### config.mk
export PLATFORM = asap7
export DESIGN_NAME = demux2_sched
export DESIGN_NICKNAME = d
export VERILOG_FILES = /design/src/rtl/demux2_sched.sv
export SDC_FILE = /design/constraint.sdc
export NUM_CORES = 1
export LEC_CHECK = 0
export ABC_CLOCK_PERIOD_IN_PS = 340
export BUFFER_PORTS_ARGS = -buffer_cell BUFx4_ASAP7_75t_R
export CAP_MARGIN = 0
export CORE_MARGIN = 1.2
export CORE_UTILIZATION = 45
export CORNER = BC
export CTS_CLUSTER_DIAMETER = 50
export DETAILED_ROUTE_END_ITERATION = 6
export PLACE_DENSITY = 0.78
export SYNTH_ARGS = -nofsm -noshare
export SYNTH_HDL_FRONTEND = slang
export SYNTH_SLANG_ARGS = --single-unit
export TNS_END_PERCENT = 20
### constraint.sdc
# times in ps, capacitances in fF
create_clock -name clk -period 340 [get_ports clk]
set_input_delay 51 -clock clk [delete_from_list [all_inputs] [get_ports clk]]
set_output_delay 51 -clock clk [all_outputs]
set_load 5 [all_outputs]
### src/rtl/demux2_sched.sv
// Registered 1-to-2 demultiplexer functional unit: steers one input stream to out0/out1,
// either by a per-cycle select (manual) or by an alternating len0/len1 schedule (auto).
module demux2_sched #(
  parameter int DATA_W = 32,
  parameter int CNT_W  = 16
) (
  input  logic              clk,
  input  logic              rst,
  input  logic              running,
  input  logic              run,
  input  logic [DATA_W-1:0] in0,
  input  logic              sel,
  input  logic              mode,
  input  logic [CNT_W-1:0]  len0,
  input  logic [CNT_W-1:0]  len1,
  output logic [DATA_W-1:0] out0,
  output logic [DATA_W-1:0] out1,
  output logic              valid0,
  output logic              valid1
);

  typedef enum logic [1:0] {
    ST_IDLE = 2'd0,
    ST_PH0  = 2'd1,
    ST_PH1  = 2'd2
  } state_t;

  state_t              r_state;
  logic [CNT_W-1:0]    r_cnt;
  logic                r_mode_q;
  logic [CNT_W-1:0]    r_len0_q;
  logic [CNT_W-1:0]    r_len1_q;
  logic [DATA_W-1:0]   r_out0;
  logic [DATA_W-1:0]   r_out1;
  logic                r_valid0;
  logic                r_valid1;

  logic                w_last0;
  logic                w_last1;
  state_t              w_start_state;

  // Phase lengths are never zero while in the matching phase, so len-1 cannot underflow there.
  assign w_last0 = (r_cnt == r_len0_q - CNT_W'(1));
  assign w_last1 = (r_cnt == r_len1_q - CNT_W'(1));

  assign w_start_state = (len0 != '0) ? ST_PH0 :
                         (len1 != '0) ? ST_PH1 : ST_IDLE;

  always_ff @(posedge clk or posedge rst) begin
    if (rst) begin
      r_state  <= ST_IDLE;
      r_cnt    <= '0;
      r_mode_q <= 1'b0;
      r_len0_q <= '0;
      r_len1_q <= '0;
      r_out0   <= '0;
      r_out1   <= '0;
      r_valid0 <= 1'b0;
      r_valid1 <= 1'b0;
    end else begin
      r_valid0 <= 1'b0;
      r_valid1 <= 1'b0;
      if (run) begin
        // The word presented with the start pulse is dropped on purpose.
        r_mode_q <= mode;
        r_len0_q <= len0;
        r_len1_q <= len1;
        r_cnt    <= '0;
        r_state  <= w_start_state;
      end else if (running) begin
        if (!r_mode_q) begin
          if (sel) begin
            r_out1   <= in0;
            r_valid1 <= 1'b1;
          end else begin
            r_out0   <= in0;
            r_valid0 <= 1'b1;
          end
        end else begin
          case (r_state)
            ST_PH0: begin
              r_out0   <= in0;
              r_valid0 <= 1'b1;
              if (w_last0) begin
                r_cnt <= '0;
                if (r_len1_q != '0) r_state <= ST_PH1;
              end else begin
                r_cnt <= r_cnt + CNT_W'(1);
              end
            end
            ST_PH1: begin
              r_out1   <= in0;
              r_valid1 <= 1'b1;
              if (w_last1) begin
                r_cnt <= '0;
                if (r_len0_q != '0) r_state <= ST_PH0;
              end else begin
                r_cnt <= r_cnt + CNT_W'(1);
              end
            end
            default: begin
              r_state <= ST_IDLE;
            end
          endcase
        end
      end
    end
  end

  assign out0   = r_out0;
  assign out1   = r_out1;
  assign valid0 = r_valid0;
  assign valid1 = r_valid1;

endmodule

# Word-level counts from Yosys, hierarchy flattened
# Cells that the tools add are included.
[op_classes]
addsub = 3
mul = 0
n_div = 0
magnitude_cmp = 0
n_eq_ne = 11
shift = 0
muxes = 32
n_bitwise = 1
reduce_logical = 12
[ops]
columns = ["operator", "n"]
rows = [
  ["$mux 32", 6],
  ["$mux 16", 5],
  ["$reduce_bool 16->1", 4],
  ["$eq 16x16->1", 2],
  ["$pmux 16 s2", 1],
  ["$sub 16x1->16 const B", 2],
  ["$mux 2", 9],
  ["$add 16x1->16 const B", 1],
  ["$ne 3x3->1 const B", 4],
  ["$mux 1", 10],
  ["$reduce_and 4->1", 2],
  ["$ne 2x1->1 const B", 3],
  ["$reduce_and 6->1", 1],
  ["$reduce_bool 2->1", 3],
  ["$pmux 2 s2", 1],
  ["$reduce_and 3->1", 1],
  ["$reduce_bool 3->1", 1],
  ["$eq 2x1->1 const B", 1],
  ["$eq 2x2->1 const B", 1],
  ["$not 1->1", 1],
]
[word_totals]
register_bits = 117
latch_bits = 0
ram_bits = 0
mem_bits_ro = 0
out_inout_bits = 66
word_cells = 68
memories = 0

# Longest topological paths before layout
# Gate-level depths: netlist of run 1.
[logic_depth]
depth_word = 7
ltp_mapped = 12
depth_no_buf = 8

# Worst setup path before layout of run 1
# OpenSTA, ideal clock, no wires.
[synth_path]
path_type = "register to register"
start = "reg r_len1_q[0]"
end = "reg r_cnt[12]"
setup_time_ps = 5.3
arrival_time_ps = 298.1
path_slack_ps = 36.7
path_stages_with_launch = 12
path_buffers = 3
synth_period_minus_slack_ps = 303.3
cell_sequence = "DFFASRHQNx1 > AND3x2 > BUFx6f > AND4x1 > XNOR2x2 > AO211x2 > OR5x1 > AO32x1 > BUFx6f > BUFx12f > AO21x1 > AO22x2"
[synth_between]
elab_chain_len = 7
[synth_rtl]
columns = ["element", "line_no", "rtl"]
rows = [
  ["start: declaration", "32", "logic [CNT_W-1:0] r_len1_q;"],
  ["start signal: assignment", "67", "r_len1_q <= len1;"],
  ["$sub 16x1->16", "44", "assign w_last1 = (r_cnt == r_len1_q - CNT_W'(1));"],
  ["$eq 16x16->1", "44", ""],
  ["$mux 16", "94", "if (w_last1) begin"],
  ["$pmux 16 s2", "80", "case (r_state)"],
  ["$mux 16", "71", "if (!r_mode_q) begin"],
  ["$mux 16", "70", "end else if (running) begin"],
  ["$mux 16", "63", "if (run) begin"],
  ["end signal: assignment", "88", "r_cnt <= r_cnt + CNT_W'(1);"],
  ["end signal: assignment", "98", "r_cnt <= r_cnt + CNT_W'(1);"],
  ["end: declaration", "29", "logic [CNT_W-1:0] r_cnt;"],
]
# Every way passes these cells. The select of a mux whose other input is x is not followed.
# A chain may end at the register's enable or synchronous reset.

# Worst setup path in the final report of run 1
[layout_path]
start = "reg r_len1_q[0]"
end = "reg r_cnt[5]"
# The elaborated chain is that of the path after synthesis.

==> results of run 1 <==
## area by class of cell
type / count / share of cell area [%]
Clock inverter: 11 / 1.19
Tap cell: 106 / 2.53
Timing Repair Buffer: 152 / 12.5
Inverter: 97 / 3.49
Tie cell: 117 / 4.18
Clock buffer: 21 / 3.47
Sequential cell: 117 / 36.2
Multi-Input combinational cell: 424 / 36.4
## through the flow
| step | hold WS [ps] | cell area (µm²) | util, % |
|---|---|---|---|
| after floorplan | 48.7 | 101 | - |
| after global placement | 48.6 | 117 | 55.9 |
| after detailed placement | 48.7 | 117 | 55.9 |
| after CTS | 5.87 | 122 | 58.7 |
| after global routing | 5.08 | 122 | 58.7 |
| final | 7.73 | 122 | 58.7 |
## state kept, by name, summed over array words and instances, names as in the netlist
register  count
out0         32
out1         32
r_cnt        16
r_len0_q     16
r_len1_q     16
r_state       2
r_mode_q      1
valid0        1
valid1        1
## layout by cell type, fill, tap and decap left out, types with 3 or more instances in the layout
cell	n
NAND2x1	43
BUFx12	3
NOR2x1	13
AO21x1	26
XOR2x2	12
AND2x2	11
NAND3x1	4
DFFASRHQNx1	117
INVx1	95
OR4x1	12
INVx5	5
AO32x1	3
AND3x1	23
INVx3	3
AND4x1	12
AO221x1	7
XNOR2x2	23
BUFx3	17
OA21x2	106
OR3x1	12
OR2x2	72
OR5x1	10
TIEHIx1	117
AOI21x1	6
BUFx10	16
BUFx4	136
AND5x1	7
## cell families after synthesis
group,synth area share [%]
compound gates,18.2
buf+inv,7.63
simple gates,21.9
other cells,0.0454
fa+ha+maj,0.136
xor+xnor,6.01
flops,46.0
## Yosys cell counts
| cell | number |
|---|---|
| DFFASRHQNx1 | 117 |
| OA21x2 | 106 |
| INVx1 | 97 |
| OR2x2 | 72 |
| NAND2x1 | 43 |
| BUFx2 | 27 |
| AO21x1 | 26 |
| AND3x1 | 23 |
| XNOR2x2 | 23 |
| NOR2x1 | 13 |
| AND4x1 | 12 |
| OR3x1 | 12 |
| OR4x1 | 12 |
| XOR2x2 | 12 |
| AND2x2 | 11 |
| OR5x1 | 10 |
| AND5x1 | 7 |
| AO221x1 | 7 |
| AOI21x1 | 6 |
| BUFx6f | 4 |
| NAND3x1 | 4 |
| AO32x1 | 3 |
| AO211x2 | 2 |
| AO22x1 | 2 |
| AOI22x1 | 2 |
| BUFx3 | 2 |
| NOR3x1 | 2 |
| OA211x2 | 2 |
| OAI21x1 | 2 |
| AND3x2 | 1 |
| AND4x2 | 1 |
| AND5x2 | 1 |
| AO22x2 | 1 |
| AOI211x1 | 1 |
| AOI221x1 | 1 |
| BUFx12f | 1 |
| BUFx4f | 1 |
| MAJx2 | 1 |
| OA31x2 | 1 |
| OA33x2 | 1 |
| TIEHIx1 | 1 |
| XNOR2x1 | 1 |
## power by group through the flow
| stage | clock network, mW | logic, mW | registers (mW) |
|---|---|---|---|
| floorplan | 0 | 0.696 | 0.791 |
| global placement | 0 | 1.02 | 0.792 |
| detailed placement | 0 | 1.03 | 0.795 |
| CTS | 0.631 | 1.03 | 0.784 |
| global route | 0.649 | 1.06 | 0.791 |
| finish | 0.627 | 1.03 | 0.783 |
## worst min path at each step
| stage | to |
|---|---|
| floorplan | r_len1_q[15] |
| global placement | out1[4] |
| detailed placement | out0[7] |
| CTS | r_len0_q[2] |
| global route | r_len0_q[3] |
| finish | r_len0_q[2] |
## metal layers
metal / vias to the layer above / wire, µm
M1: 2631 / -
M2: 3898 / 761
M3: 433 / 964
M4: 65 / 241
M5: 0 / 67
M6: 0 / 0
M7: - / 0
==> flow_summary_export.csv, run 1 <==
group,metric,value,unit
sta,clock.fmax,3100,MHz
synth,ys_seq_elements,117,
status,run_status,"completed",
drt,antenna_left,0,
sta,grt_setup_unrepaired,"no",
power_and_ir_drop,power.sequential.fraction,32.1,%
power_and_ir_drop,post-layout-total-power,2.44,mW
cts,postCtsSetupRepairBufs,0,
power_and_ir_drop,fraction_of_power_consumed_by_combinational_cells,42.1,%
setup_path,regToRegSetupSlack,18,ps
sta,fin_crit,322,ps
setup_path,crit_chain,"AND3x2 -> AND4x1 -> XNOR2x2 -> AO211x2 -> OR5x1 -> AO32x1 -> BUFx3 -> AND3x1 -> AO221x1",
cts,cts_made_buffers,17,
cts,cts_hold_buf,0,
grt,number_of_global_route_vias_before_repair,6481,
setup_path,cp-end-kind,"flop",
synth,yosysSeqAreaShare,46.0,%
sta,setup_viol_count_final,0,
floorplan,count_of_pins_on_the_block_boundary,136,
sta,timing.setup.tns,0,ps
layout,synthToLayoutAreaGrowth,27.0,%
layout,final_nets,996,
synth,synthDominantCellAreaShare,46.0,%
layout,fill_cell_instance_count_of_the_final_layout,1094,
cts,clock_path_buffers,2,
sta,tightestPinTransition,117,ps
layout,antenna_cells_inserted,0,
setup_path,worst_r2r_startpoint,"r_len1_q[0]",
place,setup_ws_pre_cts,22.9,ps
grt,busiest_layer,"M2",
setup_path,critical_path.max_stage_delay,56,ps
sta,post_route_worst_setup_slack,17.8,ps
drt,remaining_drc_errors,0,
grt,grtUsagem2,20.1,%
setup_path,timing.rr.end,"r_cnt[5]",
setup_path,worstSetupStartpoint,"r_len1_q[0]",
cts,worstSkewPairLatency,62,ps
grt,groute.usage.overall,8.59,%
grt,grt_max_degree,36,
cts,path_clk_slew,12,ps
cts,cts_resized,0,
floorplan,core_area,209,µm²
drt,avgRoutedWirePerCell,1.95,µm
synth,synth.avg_cell_area,0.143,µm²
layout,multi_input_comb_area,44.6,µm²
setup_path,cp_slowest_cell,"DFFASRHQNx1",
setup_path,crit_family,"simple AND/OR/NAND/NOR gates",
floorplan,die_h,17.0,µm
synth,synth-warning-count,1,
synth,synth_area,96.3,µm²
power_and_ir_drop,peakVddDrop,7.18,mV
setup_path,start_kind,"flop",
synth,syn_inst,674,
layout,layout.cells.non_filler,1045,
synth,synth_largest_area_cell,"DFFASRHQNx1",
layout,drive_gt1_share,44.8,%
sta,slew_viol_final,0,
grt,groute.layer.m3.usage,17.0,%
power_and_ir_drop,leakage,68.8,nW
synth,ys_types,42,
cts,tritoncts,"built",
setup_path,buffers_plus_inverters_on_the_worst_setup_path,1,
grt,globalRoute.totalOverflow,0,
drt,dr_total_vias,7027,
setup_path,cp.arrival,378,ps
drt,via_density_per_instance,6.72,
setup_path,critical_path.max_fanout,26,
setup_path,timing.reg2reg.worst_path_depth,9,
setup_path,path_depth,9,
worst_hold_path,hold_path.class,"in2reg",
floorplan,start_util,46.2,%
drt,drt-initial-drc-count,162,
sta,finalHoldViolCount,0,
drt,finalWirelength,2040,µm
setup_path,timing.critical_path.required,396,ps
cts,clock-root-buffer,"BUFx4",
worst_hold_path,hold_path_depth,2,
grt,m4_usage,2.65,%
worst_hold_path,hold_path_startpoint,"len0[2]",
floorplan,die_footprint,290,µm²
grt,grt_pass1_wl,3210,µm
layout,layout.area.seq,44.4,µm²
place,finalWeightedCongestion,0.561,
power_and_ir_drop,switching_power,857,µW
floorplan,overall_die_width,17.0,µm
sta,layout_worst_path_cycle_share,94.8,%
cts,cts_sinks,117,
power_and_ir_drop,p_sw_share,35.2,%
floorplan,fp-row-count,53,
setup_path,worstSetupPathType,"reg2reg",
place,place_inst,1013,
sta,timing.slew.headroom,63.4,%
power_and_ir_drop,pwr-share-clk,25.8,%
setup_path,cp-endpoint,"r_cnt[5]",
cts,htree_levels,4,
drt,dr.pass1.iters,4,
synth,yosys-top-cells-area,"DFFASRHQNx1, OA21x2, OR2x2, INVx1, NAND2x1",
power_and_ir_drop,power.density_cell_area,19900,mW/mm²
run,drv_cap,0,
place,numPortBuffers,135,
place,detailedPlacementHpwl,1510,µm
sta,clock_skew,3.82,ps
power_and_ir_drop,p_int,1.58,mW
(Power assumes the default switching activity.)
==> inputs of run 2 (changes only) <==
CORE_MARGIN = not set   (was 1.2)
RECOVER_POWER = 100   (was not set)
==> run 2 against run 1 <==
Final area is 0.57% higher. Clock power is 4.5% lower. Core utilization grew 0.34 points. Sequential share of layout area fell by 0.21 points. Critical path type unchanged. Critical endpoint is now r_cnt[15].
==> flow_summary_export.csv, run 2 (synthesized netlist as in run 1, its figures left out) <==
group,metric,value,unit
setup_path,start_kind,"flop",
sta,slew_viol_final,0,
grt,globalRoute.totalOverflow,0,
setup_path,regToRegSetupSlack,13,ps
floorplan,die_footprint,277,µm²
sta,fin_worst_hold_slack,7.10,ps
layout,final_core_utilization,59.0,%
worst_hold_path,hold_path_startpoint,"len0[9]",
floorplan,die_h,16.6,µm
layout,multi_input_comb_area,44.6,µm²
grt,number_of_global_route_vias_before_repair,6223,
floorplan,start_util,46.2,%
setup_path,critical_path.max_fanout,26,
layout,commonest_non_fill_non_tap_cells_in_the_layout,"BUFx4, DFFASRHQNx1, TIEHIx1, OA21x2, INVx1",
drt,drt-initial-drc-count,156,
layout,layout.cells.non_filler,1045,
setup_path,timing.rr.end,"r_cnt[15]",
cts,clock_path_buffers,2,
sta,layout_worst_path_cycle_share,96.0,%
place,detailedPlacementHpwl,1530,µm
sta,grt_setup_unrepaired,"no",
sta,clock_skew,4.72,ps
cts,htree_levels,4,
grt,groute.usage.overall,8.95,%
worst_hold_path,hold_path_depth,2,
setup_path,worstSetupStartpoint,"r_len1_q[3]",
setup_path,timing.reg2reg.worst_path_depth,9,
drt,finalWirelength,2030,µm
layout,antenna_cells_inserted,0,
grt,grt_pass1_wl,3220,µm
run,drv_cap,0,
place,finalWeightedCongestion,0.583,
power_and_ir_drop,p_sw_share,36.8,%
cts,path_clk_slew,14,ps
cts,clock-root-buffer,"BUFx4",
drt,wl_m3,939,µm
place,place_inst,1013,
power_and_ir_drop,leakage,68.4,nW
drt,via_density_per_instance,6.72,
layout,design_area,123,µm²
setup_path,worstSetupPathType,"reg2reg",
setup_path,cp-end-kind,"flop",
power_and_ir_drop,power.sequential.fraction,32.6,%
cts,cts_made_buffers,17,
sta,clock.fmax,3060,MHz
power_and_ir_drop,post-layout-total-power,2.41,mW
status,run_status,"completed",
worst_hold_path,hold_path.class,"in2reg",
sta,post_route_worst_setup_slack,13.5,ps
cts,tritoncts,"built",
worst_hold_path,min_delay_worst_endpoint,"r_len0_q[9]",
floorplan,core_area,209,µm²
power_and_ir_drop,fraction_of_power_consumed_by_combinational_cells,42.6,%
sta,setup_viol_count_final,0,
sta,tightestPinTransition,245,ps
cts,worstSkewPairLatency,63,ps
power_and_ir_drop,switching_power,885,µW
drt,antenna_left,0,
power_and_ir_drop,p_int,1.52,mW
sta,fin_crit,327,ps
place,placement_cell_area,117,µm²
grt,grt_max_degree,70,
sta,timing.setup.tns,0,ps
floorplan,count_of_pins_on_the_block_boundary,136,
floorplan,overall_die_width,16.6,µm
drt,m2Wirelength,802,µm
layout,drive_gt1_share,44.6,%
cts,cts_resized,0,
layout,final_nets,996,
drt,dr.pass1.iters,4,
place,numPortBuffers,135,
sta,timing.slew.headroom,23.5,%
sta,finalHoldViolCount,0,
drt,avgRoutedWirePerCell,1.94,µm
floorplan,fp-row-count,53,
setup_path,timing.critical_path.required,396,ps
setup_path,worst_r2r_startpoint,"r_len1_q[3]",
layout,fill_cell_instance_count_of_the_final_layout,1042,
drt,dr_total_vias,7018,
drt,m4_length,229,µm
place,setup_ws_pre_cts,21.0,ps
layout,mostFrequentLayoutCell,"BUFx4",
cts,cts_hold_buf,0,
layout,synthToLayoutAreaGrowth,27.8,%
cts,cts_sinks,117,
power_and_ir_drop,pwr-share-clk,24.9,%
power_and_ir_drop,peakVddDrop,7.50,mV
power_and_ir_drop,power.density_cell_area,19600,mW/mm²
cts,postCtsSetupRepairBufs,0,
layout,layout.area.seq,44.4,µm²
drt,remaining_drc_errors,0,
setup_path,cp.arrival,382,ps
run 2: changes by cell type in the layout (fill, tap and decap cells not counted):
| cell | before | now |
|---|---|---|
| INVx1 | 95 | 97 |
| INVx4 | 1 | 2 |
| BUFx3 | 17 | 11 |
| BUFx12 | 3 | 0 |
| CKINVDCx6p67 | 0 | 5 |
| BUFx2 | 0 | 6 |
| INVx3 | 3 | 1 |
| BUFx8 | 1 | 0 |
| INVx2 | 2 | 0 |
run 2: layer usage:
metal  track usage, %  vias to the layer above  share of wire [%]
M1                  -                     2632                  -
M2               22.5                     3855                 40
M3               16.4                      469                 46
M4               3.01                       60                 11
M5               2.20                        2                2.8
M6                  0                        0                  0
M7                  0                        -                  0
run 2: power groups by stage:
stage	Combinational [mW]	Clock (mW)	Sequential [mW]
5_1_grt	1.06	0.622	0.791
4_1_cts	1.03	0.603	0.784
6_report	1.02	0.599	0.784
2_1_floorplan	0.696	0	0.791
3_5_place_dp	1.03	0	0.795
3_3_place_gp	1.02	0	0.792
run 2: worst max path at each step:
stage | cells past startpoint | endpoint
3_5_place_dp | 9 | r_cnt[15]
4_1_cts | 9 | r_cnt[15]
3_3_place_gp | 9 | r_cnt[15]
2_1_floorplan | 11 | r_cnt[12]
5_1_grt | 9 | r_cnt[15]
6_report | 9 | r_cnt[15]
run 2: area by class of cell:
cell class	count	share of cell area [%]
multi-input combinational	424	36.2
timing repair buffer	152	12.3
clock buffer	17	2.74
tap	106	2.51
sequential	117	36.0
tie	117	4.16
clock inverter	15	2.56
inverter	97	3.45
run 2: worst max-delay path: stages (launching register included):
cell         delay [ps]
DFFASRHQNx1          60
AND4x2               43
AND4x1               35
XNOR2x2              28
AO211x2              16
OR5x1                37
AO32x1               26
BUFx3                26
AND5x1               27
AO21x1               15
==> inputs of run 3 (changes only) <==
ABC_CLOCK_PERIOD_IN_PS = 310   (was 340)
clock period = 310 ps   (was 340 ps; I/O delays follow)
==> run 3 against run 2 <==
Register-to-register slack worse by 6 ps. Via count grew 0.19%. Final area increased by 0.73%. Sequential share of layout area decreased by 0.26 points.
==> flow_summary_export.csv, run 3 (synthesized netlist as in run 1, its figures left out) <==
group,metric,value,unit
setup_path,regToRegSetupSlack,8,ps
layout,layout.cells.non_filler,1064,
sta,fin_worst_hold_slack,4.13,ps
sta,clock.fmax,3310,MHz
setup_path,critical_path.max_fanout,26,
setup_path,worst_r2r_startpoint,"r_len1_q[3]",
grt,number_of_global_route_vias_before_repair,6338,
drt,antenna_left,0,
cts,cts_sinks,117,
layout,final_nets,1015,
place,detailedPlacementHpwl,1550,µm
cts,worstSkewPairLatency,62,ps
sta,setup_viol_count_final,0,
grt,grt_max_degree,64,
layout,fill_cell_instance_count_of_the_final_layout,1020,
layout,mostFrequentLayoutCell,"BUFx4",
grt,globalRoute.totalOverflow,0,
cts,clock-root-buffer,"BUFx4",
floorplan,core_area,209,µm²
sta,finalHoldViolCount,0,
floorplan,fp-row-count,53,
worst_hold_path,hold_path.class,"in2reg",
sta,clock_skew,3.98,ps
floorplan,count_of_pins_on_the_block_boundary,136,
place,finalWeightedCongestion,0.596,
floorplan,start_util,46.2,%
drt,drt-initial-drc-count,153,
cts,clock_path_buffers,2,
cts,htree_levels,4,
grt,grt_pass1_wl,3190,µm
setup_path,timing.critical_path.required,366,ps
run,drv_cap,0,
sta,grt_setup_unrepaired,"no",
floorplan,die_footprint,277,µm²
place,placement_cell_area,118,µm²
setup_path,worstSetupPathType,"reg2reg",
floorplan,die_h,16.6,µm
power_and_ir_drop,leakage,70.4,nW
layout,design_area,124,µm²
worst_hold_path,hold_path_startpoint,"len0[8]",
layout,antenna_cells_inserted,0,
power_and_ir_drop,power.density_cell_area,21600,mW/mm²
setup_path,timing.rr.end,"r_cnt[15]",
drt,finalWirelength,2020,µm
sta,fin_crit,302,ps
cts,tritoncts,"built",
cts,cts_made_buffers,17,
drt,remaining_drc_errors,0,
sta,timing.slew.headroom,31.8,%
cts,cts_hold_buf,0,
setup_path,cp-endpoint,"r_cnt[15]",
layout,synthToLayoutAreaGrowth,28.7,%
status,run_status,"completed",
place,numPortBuffers,135,
drt,dr_total_vias,7031,
floorplan,overall_die_width,16.6,µm
place,place_inst,1030,
layout,drive_gt1_share,45.7,%
sta,slew_viol_final,0,
layout,multi_input_comb_area,44.6,µm²
drt,avgRoutedWirePerCell,1.90,µm
setup_path,worstSetupStartpoint,"r_len1_q[3]",
sta,layout_worst_path_cycle_share,97.5,%
power_and_ir_drop,post-layout-total-power,2.68,mW
layout,commonest_non_fill_non_tap_cells_in_the_layout,"BUFx4, DFFASRHQNx1, TIEHIx1, OA21x2, INVx1",
setup_path,cp.arrival,358,ps
sta,timing.setup.tns,0,ps
grt,groute.usage.overall,8.93,%
setup_path,cp-end-kind,"flop",
setup_path,timing.reg2reg.worst_path_depth,9,
power_and_ir_drop,peakVddDrop,9.17,mV
drt,dr.pass1.iters,4,
cts,path_clk_slew,12,ps
setup_path,start_kind,"flop",
drt,via_density_per_instance,6.61,
sta,tightestPinTransition,218,ps
layout,layout.area.seq,44.4,µm²
## run 3: cell types whose count changed in the layout (fill, tap and decap cells not counted), moves of 2 or more
cell	previous run	this run
INVx4	2	4
BUFx2	6	8
CKINVDCx6p67	5	0
BUFx3	11	28
BUFx12	0	3
## run 3: layout make-up
cell class	count	share of cell area [%]
Timing Repair Buffer	171	13.6
Tap cell	106	2.49
Inverter	97	3.42
Sequential cell	117	35.8
Clock inverter	10	1.13
Clock buffer	22	3.48
Multi-Input combinational cell	424	36.0
Tie cell	117	4.13
## run 3: where the power goes
part           leakage, nW  switching (mW)  internal, mW  total [mW]
Combinational         51.6           0.594         0.547        1.14
Clock                 4.86           0.270         0.410       0.681
Sequential            14.0          0.0685         0.785       0.854
## run 3: through the flow
step	setup slack, ps	utilization (%)
finish	7.81	59.4
floorplan	6.66	-
detailed placement	10.8	56.7
global route	1.25	59.4
CTS	7.61	59.5
global placement	15.5	56.7
## run 3: worst max-delay path: stages (launching register included)
cell	delay [ps]
DFFASRHQNx1	51
AND4x2	37
AND4x1	33
XNOR2x2	28
AO211x2	16
OR5x1	38
AO32x1	28
BUFx6f	19
AND5x1	24
AO21x1	15
## run 3: timing repair
item                       in CTS  in global routing
gates resized for setup         0                  0
setup endpoints to repair       0                  6
setup buffers                   0                  2
hold endpoints to repair        0                  0
## run 3: worst min path at each step
stage,end,slack (ps),cells past startpoint
2_1_floorplan,r_len1_q[15],49,2
3_3_place_gp,out0[25],49,2
3_5_place_dp,out0[7],49,2
4_1_cts,r_len0_q[8],3,2
5_1_grt,r_len0_q[8],0.4,2
6_report,r_len0_q[8],4,2
## run 3: layer usage
layer  track usage [%]  up-vias  part of all wire [%]  wire (µm)
M1                   -     2670                     -          -
M4                3.02       68                    11        225
M2                22.2     3851                    40        812
M5                2.75        0                   3.8         77
M3                16.2      442                    45        906
M7                   0        -                     0          0
M6                   0        0                     0          0
